File: config.mk
export PLATFORM = ihp-sg13g2
export DESIGN_NAME = id_ex_hazard_stage
export DESIGN_NICKNAME = d
export VERILOG_FILES = /design/src/rtl/id_ex_hazard_stage.sv
export SDC_FILE = /design/constraint.sdc
export NUM_CORES = 1
export LEC_CHECK = 0
export ABC_AREA = 1
export BUFFER_PORTS_ARGS = -buffer_cell sg13g2_buf_4
export CELL_PAD_IN_SITES_DETAIL_PLACEMENT = 0
export CELL_PAD_IN_SITES_GLOBAL_PLACEMENT = 1
export CORE_AREA = 18 18 195 145
export DETAILED_ROUTE_END_ITERATION = 6
export DIE_AREA = 0 0 213 163
export PLACE_DENSITY = 0.78
export SETUP_SLACK_MARGIN = 0.02
export SLEW_MARGIN = 15
export SYNTH_ARGS = -nofsm -noshare
export SYNTH_HDL_FRONTEND = slang
export SYNTH_SLANG_ARGS = --single-unit
File: constraint.sdc
create_clock -name clk -period 1.2 [get_ports clk]
set_input_delay 0.06 -clock clk [delete_from_list [all_inputs] [get_ports clk]]
set_output_delay 0.06 -clock clk [all_outputs]
set_load 0.01 [all_outputs]
File: src/rtl/id_ex_hazard_stage.sv
// ID/EX pipeline register with load-use hazard stall and bubble injection.
// Optional HAZARD_STATS_EN adds a saturating stall_cycle_count output.
//
// state | meaning
// RUN   | normal flow: capture ID, or start a load-use stall
// STALL | extra bubbles after the first load-use bubble, counted down in cnt
module id_ex_hazard_stage #(
  parameter int XLEN              = 32,
  parameter int LOAD_STALL_CYCLES = 1
) (
  input  logic            clk,
  input  logic            reset,
  input  logic            id_valid,
  input  logic [4:0]      id_rs1,
  input  logic [4:0]      id_rs2,
  input  logic [4:0]      id_rd,
  input  logic [XLEN-1:0] id_rs1_data,
  input  logic [XLEN-1:0] id_rs2_data,
  input  logic [XLEN-1:0] id_imm,
  input  logic            id_is_writeback,
  input  logic            id_is_load,
  input  logic            ex_flush,
  output logic            ex_valid,
  output logic [4:0]      ex_rs1_field,
  output logic [4:0]      ex_rs2_field,
  output logic [4:0]      ex_rd,
  output logic [XLEN-1:0] ex_rs1_data,
  output logic [XLEN-1:0] ex_rs2_data,
  output logic [XLEN-1:0] ex_imm,
  output logic            ex_is_writeback,
  output logic            ex_is_load,
  output logic            pc_write_en,
  output logic            if_id_write_en,
  output logic            stall_active
`ifdef HAZARD_STATS_EN
  ,
  output logic [31:0]     stall_cycle_count
`endif
);

  typedef enum logic {RUN = 1'b0, STALL = 1'b1} state_t;

  localparam logic [2:0] STALL_INIT = 3'(LOAD_STALL_CYCLES - 1);

  state_t     state, state_nxt;
  logic [2:0] cnt, cnt_nxt;
  logic       hz;
  logic       capture;

  assign hz = id_valid & ex_valid & ex_is_load & ex_is_writeback &
              (ex_rd != 5'd0) & ((ex_rd == id_rs1) | (ex_rd == id_rs2));

  always_ff @(posedge clk) begin
    if (reset) begin
      state <= RUN;
      cnt   <= 3'd0;
    end else begin
      state <= state_nxt;
      cnt   <= cnt_nxt;
    end
  end

  always_comb begin
    state_nxt = state;
    cnt_nxt   = cnt;
    capture   = 1'b0;
    if (state == RUN) begin
      if (ex_flush) begin
        state_nxt = RUN;
      end else if (hz) begin
        cnt_nxt   = STALL_INIT;
        state_nxt = (STALL_INIT != 3'd0) ? STALL : RUN;
      end else begin
        capture = 1'b1;
      end
    end else begin
      if (ex_flush) begin
        cnt_nxt   = 3'd0;
        state_nxt = RUN;
      end else begin
        cnt_nxt   = cnt - 3'd1;
        state_nxt = (cnt <= 3'd1) ? RUN : STALL;
      end
    end
  end

  // A flush cancels the stall in the same cycle it is seen.
  always_comb begin
    stall_active   = ((state == RUN) ? hz : 1'b1) & ~ex_flush;
    pc_write_en    = ~stall_active;
    if_id_write_en = ~stall_active;
  end

  always_ff @(posedge clk) begin
    if (reset || !capture) begin
      ex_valid        <= 1'b0;
      ex_rs1_field    <= 5'd0;
      ex_rs2_field    <= 5'd0;
      ex_rd           <= 5'd0;
      ex_rs1_data     <= '0;
      ex_rs2_data     <= '0;
      ex_imm          <= '0;
      ex_is_writeback <= 1'b0;
      ex_is_load      <= 1'b0;
    end else begin
      ex_valid        <= id_valid;
      ex_rs1_field    <= id_rs1;
      ex_rs2_field    <= id_rs2;
      ex_rd           <= id_rd;
      ex_rs1_data     <= id_rs1_data;
      ex_rs2_data     <= id_rs2_data;
      ex_imm          <= id_imm;
      ex_is_writeback <= id_valid & id_is_writeback;
      ex_is_load      <= id_valid & id_is_load;
    end
  end

`ifdef HAZARD_STATS_EN
  always_ff @(posedge clk) begin
    if (reset) begin
      stall_cycle_count <= 32'd0;
    end else if (stall_active && (stall_cycle_count != 32'hFFFF_FFFF)) begin
      stall_cycle_count <= stall_cycle_count + 32'd1;
    end
  end
`endif

endmodule

# --- Word-level counts from Yosys, hierarchy flattened ---
# Cells that the tools add are included.
totals:
  in_bits: 117
  elab_cells: 43
  out_inout_bits: 117
  ff_bits: 118
classes:
  muxes: 9
  bitwise: 12
  n_eq_ne: 3
  n_lt_le_gt_ge: 1
  n_addsub: 1
  reduce_logical: 6
ops:
  columns: ["op", "count"]
  rows:
  - ["2-to-1 mux 3 bit", 4]
  - ["== test 5 bit", 2]
  - ["bitwise AND 1 bit", 8]
  - ["2-to-1 mux 1 bit", 5]
  - ["nonzero test 5 bit", 1]
  - ["<= comparator 3 x 1 -> 1 bit (second input constant)", 1]
  - ["inverter 1 bit", 3]
  - ["OR reduction 3 bit", 1]
  - ["subtractor 3 x 1 -> 3 bit (second input constant)", 1]
  - ["inequality test 2 x 1 -> 1 bit (second input constant)", 1]
  - ["AND reduction 2 bit", 1]
  - ["nonzero test 2 bit", 1]
  - ["zero test 1 bit", 1]
  - ["logical OR 1 bit", 1]
  - ["OR 1 bit", 1]

# --- Depth between registers and ports, before layout ---
# Gate-level depths: netlist of run 1.
depth:
  word_depth: 10
  ltp_mapped: 11
  depth_no_buf: 8

# --- Least setup slack after synthesis of run 1 ---
# No wires, ideal clock.
synth_path:
  path_type: "flip-flop to flip-flop"
  from: "register ex_rd[1]"
  to: "register ex_is_load"
  required_ns: 1.080
  setup_ns: 0.120
  t_arrival_ns: 0.917
  path_stages_with_launch: 11
  synth_period_minus_slack_ns: 1.037
  path_slack_ns: 0.163
  n_path_buf: 3
  path_cell_list: "dfrbpq_1 -> xor2_1 -> nor2_1 -> nand2_1 -> nand2_1 -> nand2_1 -> nand4_1 -> buf_4 -> buf_8 -> buf_8 -> nor2_1"
synth_between:
  elab_chain_len: 8
  word_cells_on_any_way: 11
  classes_between: "2 x eq/ne; 3 x mux; 3 x bitwise; 3 x reduce/logical"
synth_rtl:
  columns: ["item", "line_no", "text"]
  rows:
  - ["start, declared", "26", "output logic [4:0] ex_rd,"]
  - ["start signal, assigned", "109", "ex_rd <= id_rd;"]
  - ["== test 5 bit / nonzero test 5 bit (equally long branches)", "51", "(ex_rd != 5'd0) & ((ex_rd == id_rs1) | (ex_rd == id_rs2));"]
  - ["OR 1 bit / bitwise AND 1 bit (equally long branches)", "51, 50", null]
  - ["bitwise AND 1 bit (*)", "51", null]
  - ["2-to-1 mux 1 bit (*)", "70", "end else if (hz) begin"]
  - ["2-to-1 mux 1 bit (*)", "68", "if (ex_flush) begin"]
  - ["2-to-1 mux 1 bit (*)", "67", "if (state == RUN) begin"]
  - ["zero test 1 bit (*)", "95", "if (reset || !capture) begin"]
  - ["logical OR 1 bit (*)", "95", null]
  - ["end signal, assigned", "114", "ex_is_load <= id_valid & id_is_load;"]
  - ["end, declared", "31", "output logic ex_is_load,"]
# Mark *: on every way between the ends. The rest lies on a longest branch, timed or not.
# A chain may end at the register's enable or synchronous reset.

# --- Worst setup path after layout of run 1 ---
layout_path:
  from: "register ex_rd[1]"
  to: "output port if_id_write_en"
layout_between:
  elab_chain_len: 6
  word_cells_on_any_way: 9
  classes_between: "2 x eq/ne; 1 x mux; 5 x bitwise; 1 x reduce/logical"
layout_rtl:
  columns: ["item", "line_no", "text"]
  rows:
  - ["== test 5 bit / nonzero test 5 bit (equally long branches)", "51", null]
  - ["OR 1 bit / bitwise AND 1 bit (equally long branches)", "51, 50", null]
  - ["bitwise AND 1 bit (*)", "51", null]
  - ["2-to-1 mux 1 bit (*)", "89", "stall_active = ((state == RUN) ? hz : 1'b1) & ~ex_flush;"]
  - ["bitwise AND 1 bit (*)", "89", null]
  - ["inverter 1 bit (*)", "91", "if_id_write_en = ~stall_active;"]
  - ["end, declared", "33", "output logic if_id_write_en,"]
# Marked as above.

==> reports/metrics.cfg, run 1 <==
[run_status]
status=complete, but fails checks
violations=fanout limit, setup timing

[yosys]
ys_types=17
synth_area_mm2=0.00751
yosys_warnings=1
yosys.area.top_type=dfrbpq_1
syn_inst=297
avgSynthCellArea_um2=25.3
yosysTopAreaCellShare_pct=77.0
ys_seq_area_share_pct=77.0
synth_area_leaders=dfrbpq_1 (77%), nor2b_1 (14%), buf_8 (2.2%)
ys_ff_latch=118

[cells_and_area]
final_util_pct=74.6
final_cell_area_mm2=0.0164
antenna_cells=0
areaGrowthSynthToFinish_pct=119
drive_gt1_share_pct=43.7
nNetsFinal=964

[power_and_ir_drop]
pwr-share-comb_pct=9.1
power_frac_seq_pct=45.5
design_power_total_mw=12.2
p_clk_share_pct=45.4
p_int_mw=10.2
p_sw_mw=1.91
swShare_pct=15.7
total_leakage_power_nw=566
power.density_mw_per_mm2=740
irDropWorstVdd_mv=20.8

[routing]
detail_route.wl_per_cell_um=26.7
via_per_inst=4.25
wirelength_mm=22.8
num_vias=3630
ant_nets=0
drtPass1Iterations=4
drtIter0Drc=134
drc_errors=0

[clock_network]
root_buffer=buf_8
cts_tree=built
path_clk_slew_ns=0.02
cts_sinks=118
numCtsBuffers=49
cts_max_level=5
clk_latency_ns=0.36
cts_buffer_depth=3

[sta]
skew_ns=0.00565
worstMarginPinSlew_ns=0.180
hold_viol=0
rsz0062_at_grt=yes
report.final.slew_viol_count=0
drv_fanout=1
slew_headroom_pct=92.8
finalSetupViolCount=117
finalCritPeriodShare_pct=114
worst_slack_ns=-0.166
hold_ws_ns=0.228
max_freq_mhz=732
period_minus_slack_ns=1.37

[global_routing]
grt_pass1_wl_mm=32.9
track_usage_pct=8.78
grt_max_degree=17
antenna_found_initial=0
grt_pass1_vias=4120
overflow=0

[worst_setup_path]
path_class=reg -> out
reg2reg_depth=12
crit_arrival_ns=1.31
cp-end-kind=primary output
slowest_delay_ns=0.20
required_ns=1.14
r2r_end=ex_imm[30]
crit_top_cell=nand2_2
rrSetupSlack_ns=-0.15
start_kind=flip-flop
slowest_stage=dfrbpq_2
crit_path_max_fanout=4
reg2reg_from=ex_rd[1]
crit_chain=buf_2, xor2_1, nor2_1, nand2_1, nand2_2, buf_1, nand3_1, nand2_2, inv_2, buf_4

[floorplan]
die_w_um=213
die_y_um=163
rows=33
core_mm2=0.0220
tap-cell-count=0
io_pins=234
dieArea_mm2=0.0347
start_util_pct=34.1

[place]
globalplace.congestion=0.599
hpwl_mm=15.5
portBuffers=233
placed_cell_area_mm2=0.0118

[run]
max_cap_violations=0

[hold_path]
hold_end=ex_rs2_data[31]
min_path_cells=3
hold_class=in -> reg
hold_start=id_rs2_data[31]

==> how the worst max path moves through the flow <==
stage / start / endpoint / slack (ns) / cells after the start
6_report: ex_rd[1] / if_id_write_en / -0.17 / 10
5_1_grt: ex_rd[1] / if_id_write_en / -0.29 / 10
4_1_cts: ex_rd[0] / if_id_write_en / -0.15 / 10
3_5_place_dp: ex_rd[0] / ex_rs1_data[30] / -0.06 / 11
3_3_place_gp: ex_rd[0] / ex_rd[4] / -0.03 / 11
2_1_floorplan: ex_rd[1] / ex_is_load / 0.16 / 10
==> registers in the layout, indices dropped and copies added (netlist names) <==
name	flops
ex_imm	32
ex_rs1_data	32
ex_rs2_data	32
ex_rd	5
ex_rs1_field	5
ex_rs2_field	5
cnt	3
ex_is_load	1
ex_is_writeback	1
ex_valid	1
state	1
==> layout make-up <==
cell class	instances	area (um2)
clock buffers	49	1500
flip-flops and latches	118	5790
fillers	852	5600
repair buffers	396	6530
tie cells	118	856
clock inverters	10	54.4
multi-input cells	158	1660
inverters	6	34.5
==> logic make-up after synthesis <==
group	share of synthesized area (%)
XOR/XNOR	1.93
AO/OA/AOI/OAI	0.967
buffers and inverters	3.53
AND/OR/NAND/NOR	16.5
other	0.0967
flip-flops	77.0
==> synthesized netlist by cell type (all sizes together) <==
cell type,instances
nor2,9
buf,14
dfrbpq,118
nand2,12
nor2b,112
nand4,2
nand3,3
xnor2,7
inv,6
o21ai,3
tiehi,1
xor2,3
a21oi,5
nor3,2
==> layer usage <==
layer | wire [um] | track usage, % | vias up | share of wire [%]
Metal5 | 0 | 0 | - | 0
Metal4 | 107 | 0.0907 | 0 | 0.47
Metal3 | 10200 | 14.5 | 16 | 45
Metal2 | 12500 | 21.3 | 1592 | 55
Metal1 | - | - | 2022 | -
==> placed cells by master (no fill, tap or decap), types with 4 or more instances in the layout <==
master / count
buf_16: 37
tiehi: 118
nand2_1: 9
buf_4: 233
nor2b_2: 50
xnor2_1: 7
dfrbpq_2: 5
dfrbpq_1: 113
a21oi_1: 5
nor2_1: 4
buf_8: 38
nor2_2: 5
inv_1: 15
dlygate4sd3_1: 119
buf_1: 16
nor2b_1: 62
==> critical path: cells and delay by family, from the launching register on <==
kind / cells / cell delay [ns]
xor+xnor: 1 / 0.11
flops: 1 / 0.20
simple gates: 5 / 0.38
buf+inv: 4 / 0.27
==> what timing repair did <==
item,4_1_cts,5_1_grt
hold buffers,119,0
hold endpoints to repair,118,0
setup buffers,17,7
endpoints found under the setup margin,93,121
pin swaps,8,4
gates resized for setup,53,74
==> stage by stage <==
step	setup TNS (ns)	cells	worst slack (ns)
4_1_cts	-2.15	855	-0.148
5_1_grt	-23.18	855	-0.289
6_report	-13.25	855	-0.166
3_5_place_dp	-2.14	665	-0.0646
2_1_floorplan	0	414	0.163
3_3_place_gp	-0.654	665	-0.0288
==> power by group through the flow <==
| stage | registers, mW | logic (mW) | clock network, mW |
|---|---|---|---|
| after CTS | 5.53 | 0.997 | 5.55 |
| after global routing | 5.54 | 1.17 | 5.81 |
| final | 5.53 | 1.11 | 5.52 |
| after global placement | 5.56 | 0.647 | 0 |
| after detailed placement | 5.57 | 0.652 | 0 |
| after floorplan | 5.59 | 0.199 | 0 |
(Power assumes the default switching activity.)
==> run 2: changes to the inputs <==
==> constraint.sdc (replaced) <==
create_clock -name clk -period 1.3 [get_ports clk]
set_input_delay 0.065 -clock clk [delete_from_list [all_inputs] [get_ports clk]]
set_output_delay 0.065 -clock clk [all_outputs]
set_load 0.01 [all_outputs]
==> run 2 against run 1 <==
- the run ends with fanout limit unresolved
- design area is 5.6% lower
- clock-buffer cell count unchanged
- hold slack better by 0.0077 ns
- critical endpoint unchanged
==> reports/metrics.cfg, run 2 (synthesis results as in run 1) <==
[global_routing]
grt_max_degree=17  ; unchanged
grt_pass1_vias=4188  ; was 4120
overflow=0  ; unchanged
track_usage_pct=8.50  ; was 8.78%
grt_pass1_wl_mm=32.0  ; was 32.9 mm
antenna_found_initial=0  ; unchanged

[sta]
hold_viol=0  ; unchanged
drv_fanout=1  ; unchanged
report.final.slew_viol_count=0  ; unchanged
worst_slack_ns=0.0161  ; was -0.166 ns
rsz0062_at_grt=yes  ; unchanged
slew_headroom_pct=93.3  ; was 92.8%
finalCritPeriodShare_pct=98.8
finalSetupViolCount=0  ; was 117
period_minus_slack_ns=1.28
worstMarginPinSlew_ns=0.169  ; was 0.180 ns
max_freq_mhz=779
skew_ns=0.00720  ; was 0.00565 ns

[place]
pre_cts_ws_ns=-0.0247  ; was -0.0646 ns
placed_cells=658  ; was 665
portBuffers=233  ; unchanged
placed_cell_area_mm2=0.0117  ; was 0.0118 mm2
globalplace.congestion=0.590  ; was 0.599
hpwl_mm=15.5  ; about the same

[power_and_ir_drop]
power.density_mw_per_mm2=713  ; was 740 mW/mm2
irDropWorstVdd_mv=11.4  ; was 20.8 mV
total_leakage_power_nw=598  ; was 566 nW

[cells_and_area]
mostFrequentLayoutCell=buf_4  ; unchanged
layoutNonFillerInstCount=845  ; was 855
layout_common_cells=buf_4 (239), tiehi (118), dlygate4sd3_1 (118)  ; was buf_4 (233), dlygate4sd3_1 (119), tiehi (118)
drive_gt1_share_pct=38.5  ; was 43.7%
top_regs=ex_imm: 32 flops, ex_rs1_data: 32 flops, ex_rs2_data: 32 flops  ; unchanged
areaGrowthSynthToFinish_pct=107  ; was 119%
nFillCells=910  ; was 852
antenna_cells=0  ; unchanged
final_cell_area_mm2=0.0155  ; was 0.0164 mm2
regArea_mm2=0.00579  ; unchanged
multi_input_area_mm2=0.00150  ; was 0.00166 mm2
nNetsFinal=954  ; was 964

[worst_setup_path]
crit_arrival_ns=1.22  ; was 1.31 ns
crit_path_max_fanout=4  ; unchanged
required_ns=1.24  ; was 1.14 ns
crit_buf_inv=2  ; was 4
crit_family=simple AND/OR/NAND/NOR gates  ; unchanged
cp-end-kind=primary output  ; unchanged
slowest_delay_ns=0.20  ; about the same
slowest_stage=dfrbpq_2  ; unchanged
path_class=reg -> out  ; unchanged
start_kind=flip-flop  ; unchanged
crit_chain=xnor2_1, nand2_1, nor2_2, nand2_1, nand2_2, nand3_1, nand2_2, inv_2, buf_4  ; was buf_2, xor2_1, nor2_1, nand2_1, nand2_2, buf_1, nand3_1, nand2_2, inv_2, buf_4

[routing]
wirelength_mm=21.6  ; was 22.8 mm
ant_nets=0  ; unchanged
num_vias=3552  ; was 3630
drtPass1Iterations=4  ; unchanged
drtIter0Drc=107  ; was 134
drc_errors=0  ; unchanged
detail_route.wl_per_cell_um=25.6  ; was 26.7 um
via_per_inst=4.20  ; was 4.25

[floorplan]
die_y_um=163  ; unchanged
dieArea_mm2=0.0347  ; unchanged
tap-cell-count=0  ; unchanged
rows=33  ; unchanged
die_w_um=213  ; unchanged
start_util_pct=34.1  ; unchanged
core_mm2=0.0220  ; unchanged
io_pins=234  ; unchanged

[clock_network]
cts_tree=built  ; unchanged
cts_max_level=5  ; unchanged
path_clk_slew_ns=0.02  ; about the same
cts_buffer_depth=3  ; unchanged
clk_latency_ns=0.36  ; about the same
root_buffer=buf_8  ; unchanged
cts_sinks=118  ; unchanged
numCtsBuffers=49  ; unchanged

[run_status]
violations=fanout limit  ; was fanout limit, setup timing
status=complete, but fails checks  ; unchanged

[run]
max_cap_violations=0  ; unchanged

[hold_path]
hold_class=in -> reg  ; unchanged

run 2: cell count changes in the layout (fill, tap and decap cells not counted), sizes merged:
cell | before | now
dlygate4sd3 | 119 | 118
buf | 326 | 317
run 2: stage by stage:
step                total power, mW  TNS (ns)  utilization (%)  hold slack (ns)
floorplan                      5.34         0                -            0.118
global placement               5.72    -0.979             53.3            0.205
detailed placement             5.73    -0.154             53.3            0.209
CTS                            11.1         0             69.6            0.214
global route                   11.4    -0.390             70.4            0.210
finish                         11.1         0             70.4            0.236
run 2: final cells by class:
type	count	area share, %
Timing Repair Buffer	386	37.2
Multi-Input combinational cell	158	9.70
Inverter	6	0.222
Clock buffer	49	9.70
Sequential cell	118	37.3
Clock inverter	10	0.351
Tie cell	118	5.52
run 2: report_power, final:
| part | internal, mW | switching [mW] |
|---|---|---|
| sequential | 5.07 | 0.0324 |
| clock | 3.66 | 1.42 |
| combinational | 0.606 | 0.266 |
run 2: routing by layer:
metal	part of all wire, %	track usage (%)	wire length, um	up-vias
Metal5	0	0	0	-
Metal4	0.30	0	65	0
Metal2	53	20.4	11400	1552
Metal1	-	-	-	1988
Metal3	47	14.3	10200	12
run 2: worst register-to-register path: stages (launching register included):
cell and delay, ns:
dfrbpq_2 0.20, xor2_1 0.12, nor2_2 0.05, nand2_1 0.04, nand2_2 0.06, nand2_1 0.04
nand4_1 0.08, buf_2 0.12, buf_8 0.09, buf_8 0.08, buf_2 0.09, nor2b_1 0.07
run 2: timing repair:
item,4_1_cts,5_1_grt
endpoints found under the setup margin,70,94
gates resized for setup,10,40
pin swaps,7,4
hold buffers,118,0
setup buffers,13,1
endpoints found under the hold margin,118,0
run 2: final timing paths:
kind | from | end | slack [ns] | cells past startpoint
hold reg to reg | cnt[0] | cnt[0] | 0.30 | 1
hold / removal | reset | cnt[2] | 0.24 | 3
setup reg to reg | ex_rd[2] | ex_imm[7] | 0.13 | 11
setup / recovery | ex_rd[0] | if_id_write_en | 0.02 | 9
==> run 3: changes to the inputs <==
--- a/config.mk
+++ b/config.mk
@@ -6,7 +6,7 @@
 export NUM_CORES = 1
 export LEC_CHECK = 0
 export ABC_AREA = 1
-export BUFFER_PORTS_ARGS = -buffer_cell sg13g2_buf_4
+export BUFFER_PORTS_ARGS = -buffer_cell sg13g2_buf_1
 export CELL_PAD_IN_SITES_DETAIL_PLACEMENT = 0
 export CELL_PAD_IN_SITES_GLOBAL_PLACEMENT = 1
 export CORE_AREA = 18 18 195 145
==> run 3 against run 2 <==
- core utilization shrank 8.2 points
- clock-buffer cell count is the same
- the flow still finishes with violations (fanout limit)
- via count increased by 4.4%
==> reports/metrics.cfg, run 3 (synthesis results as in run 1) <==
[routing]
metal3_length_mm=9.40  ; was 10.2 mm
ant_nets=0  ; unchanged
drtPass1Iterations=4  ; unchanged
drt-metal2-wl_mm=11.8  ; was 11.4 mm
dr_wl_metal4_um=370  ; was 65 um
wirelength_mm=21.6  ; about the same
detail_route.wl_per_cell_um=25.6  ; about the same
drc_errors=0  ; unchanged
via_per_inst=4.40  ; was 4.20
num_vias=3710  ; was 3552
drtIter0Drc=150  ; was 107

[floorplan]
io_pins=234  ; unchanged
dieArea_mm2=0.0347  ; unchanged
rows=33  ; unchanged
start_util_pct=34.1  ; unchanged
die_y_um=163  ; unchanged
die_w_um=213  ; unchanged
tap-cell-count=0  ; unchanged
core_mm2=0.0220  ; unchanged

[global_routing]
track_usage_pct=8.45  ; was 8.50%
overflow=0  ; unchanged
grt_pass1_wl_mm=31.8  ; was 32.0 mm
antenna_found_initial=0  ; unchanged
grt_pass1_vias=4104  ; was 4188
grt_max_degree=17  ; unchanged

[worst_setup_path]
reg2reg_from=ex_rd[0]  ; was ex_rd[2]
path_class=reg -> out  ; unchanged
required_ns=1.24  ; about the same
slowest_delay_ns=0.20  ; about the same
start_kind=flip-flop  ; unchanged
reg2reg_depth=12  ; was 11
slowest_stage=dfrbpq_2  ; unchanged
r2r_end=cnt[0]  ; was ex_imm[7]
crit_buf_inv=2  ; unchanged
rrSetupSlack_ns=0.09  ; was 0.13 ns
crit_path_max_fanout=4  ; unchanged
cp-end-kind=primary output  ; unchanged
crit_family=simple AND/OR/NAND/NOR gates  ; unchanged
crit_arrival_ns=1.22  ; about the same
crit_chain=xnor2_1, nand2_1, nor2_1, nand2_1, nand2_2, nand3_1, nand2_2, inv_2, buf_2  ; was xnor2_1, nand2_1, nor2_2, nand2_1, nand2_2, nand3_1, nand2_2, inv_2, buf_4

[clock_network]
cts_max_level=5  ; unchanged
clk_latency_ns=0.36  ; about the same
cts_buffer_depth=3  ; unchanged
root_buffer=buf_8  ; unchanged
cts_sinks=118  ; unchanged
path_clk_slew_ns=0.02  ; about the same
numCtsBuffers=49  ; unchanged
cts_tree=built  ; unchanged

[sta]
finalSetupViolCount=0  ; unchanged
skew_ns=0.00567  ; was 0.00720 ns
rsz0062_at_grt=yes  ; unchanged
period_minus_slack_ns=1.29  ; was 1.28 ns
finalCritPeriodShare_pct=99.0  ; was 98.8%
worstMarginPinSlew_ns=0.190  ; was 0.169 ns
report.final.slew_viol_count=0  ; unchanged
slew_headroom_pct=92.4  ; was 93.3%
max_freq_mhz=777  ; was 779 MHz
hold_viol=0  ; unchanged
drv_fanout=1  ; unchanged
fin_setup_tns_ns=0  ; unchanged

[place]
portBuffers=233  ; unchanged
globalplace.congestion=0.591  ; was 0.590
hpwl_mm=14.6  ; was 15.5 mm
placed_cells=655  ; was 658

[power_and_ir_drop]
irDropWorstVdd_mv=8.29  ; was 11.4 mV
power.density_mw_per_mm2=790  ; was 713 mW/mm2
total_leakage_power_nw=648  ; was 598 nW

[cells_and_area]
antenna_cells=0  ; unchanged
final_util_pct=62.2  ; was 70.4%
layout_common_cells=buf_1 (242), tiehi (118), dlygate4sd3_1 (118)  ; was buf_4 (239), tiehi (118), dlygate4sd3_1 (118)
layoutNonFillerInstCount=843  ; was 845
drive_gt1_share_pct=10.9  ; was 38.5%
areaGrowthSynthToFinish_pct=82.7  ; was 107%
nNetsFinal=952  ; was 954
nFillCells=1069  ; was 910
top_regs=ex_imm: 32 flops, ex_rs1_data: 32 flops, ex_rs2_data: 32 flops  ; unchanged
mostFrequentLayoutCell=buf_1  ; was buf_4

[run_status]
status=complete, but fails checks  ; unchanged
violations=fanout limit  ; unchanged

[hold_path]
hold_start=id_rs1_data[2]  ; was reset
hold_class=in -> reg  ; unchanged
hold_end=ex_rs1_data[2]  ; was cnt[2]
min_path_cells=3  ; unchanged

[run]
max_cap_violations=0  ; unchanged

==> run 3: cell types whose count changed in the layout (fill, tap and decap cells not counted), sizes merged <==
cell and delta:
buf -2
==> run 3: routing by layer <==
metal	vias to the layer above	global-route usage (%)	share of wire (%)
Metal1	1985	-	-
Metal2	1669	21.2	55
Metal3	56	13.3	44
Metal4	0	0.298	1.7
Metal5	-	0	0
==> run 3: how the worst max path moves through the flow <==
| stage | cells after the start | startpoint | end |
|---|---|---|---|
| after global routing | 9 | ex_rd[0] | if_id_write_en |
| final | 9 | ex_rd[0] | if_id_write_en |
| after CTS | 9 | ex_rd[3] | if_id_write_en |
| after floorplan | 10 | ex_rd[1] | ex_is_load |
| after detailed placement | 11 | ex_rd[0] | ex_imm[29] |
| after global placement | 11 | ex_rd[0] | ex_rs1_data[17] |
==> run 3: worst reg2reg max path: cells and delay by family (launching register included) <==
kind,cells,stage delay [ns]
AND/OR/NAND/NOR,6,0.42
buffers and inverters,4,0.31
flip-flops,1,0.20
XOR/XNOR,1,0.10
AO/OA/AOI/OAI,1,0.06
==> run 3: layout make-up <==
| class | count | area (um2) | area share (%) |
|---|---|---|---|
| repair buffers | 384 | 3970 | 28.9 |
| clock inverters | 10 | 54.4 | 0.397 |
| tie cells | 118 | 856 | 6.25 |
| inverters | 6 | 34.5 | 0.251 |
| flip-flops and latches | 118 | 5790 | 42.2 |
| clock buffers | 49 | 1500 | 11.0 |
| multi-input cells | 158 | 1510 | 11.0 |
==> run 3: repair_timing <==
item                                    in CTS  in global routing
resized for setup                            7                 37
setup buffers                                7                  7
pin swaps                                    2                  7
endpoints found under the hold margin      118                  0
hold buffers                               118                  0
endpoints found under the setup margin      11                 91
==> run 3: per-stage QoR <==
step / power, mW / worst slack, ns / instance area, um2 / hold slack [ns]
3_5_place_dp: 5.52 / -0.00518 / 10000 / 0.213
5_1_grt: 11.2 / -0.0900 / 13700 / 0.193
3_3_place_gp: 5.52 / 0.0477 / 10000 / 0.212
4_1_cts: 10.9 / -0.00229 / 13600 / 0.198
2_1_floorplan: 5.34 / 0.263 / 8360 / 0.118
6_report: 10.8 / 0.0129 / 13700 / 0.221
==> run 3: where the power goes <==
| part | switching (mW) | internal, mW |
|---|---|---|
| Combinational | 0.254 | 0.398 |
| Clock | 1.42 | 3.66 |
| Sequential | 0.0247 | 5.07 |
| Total | 1.70 | 9.13 |
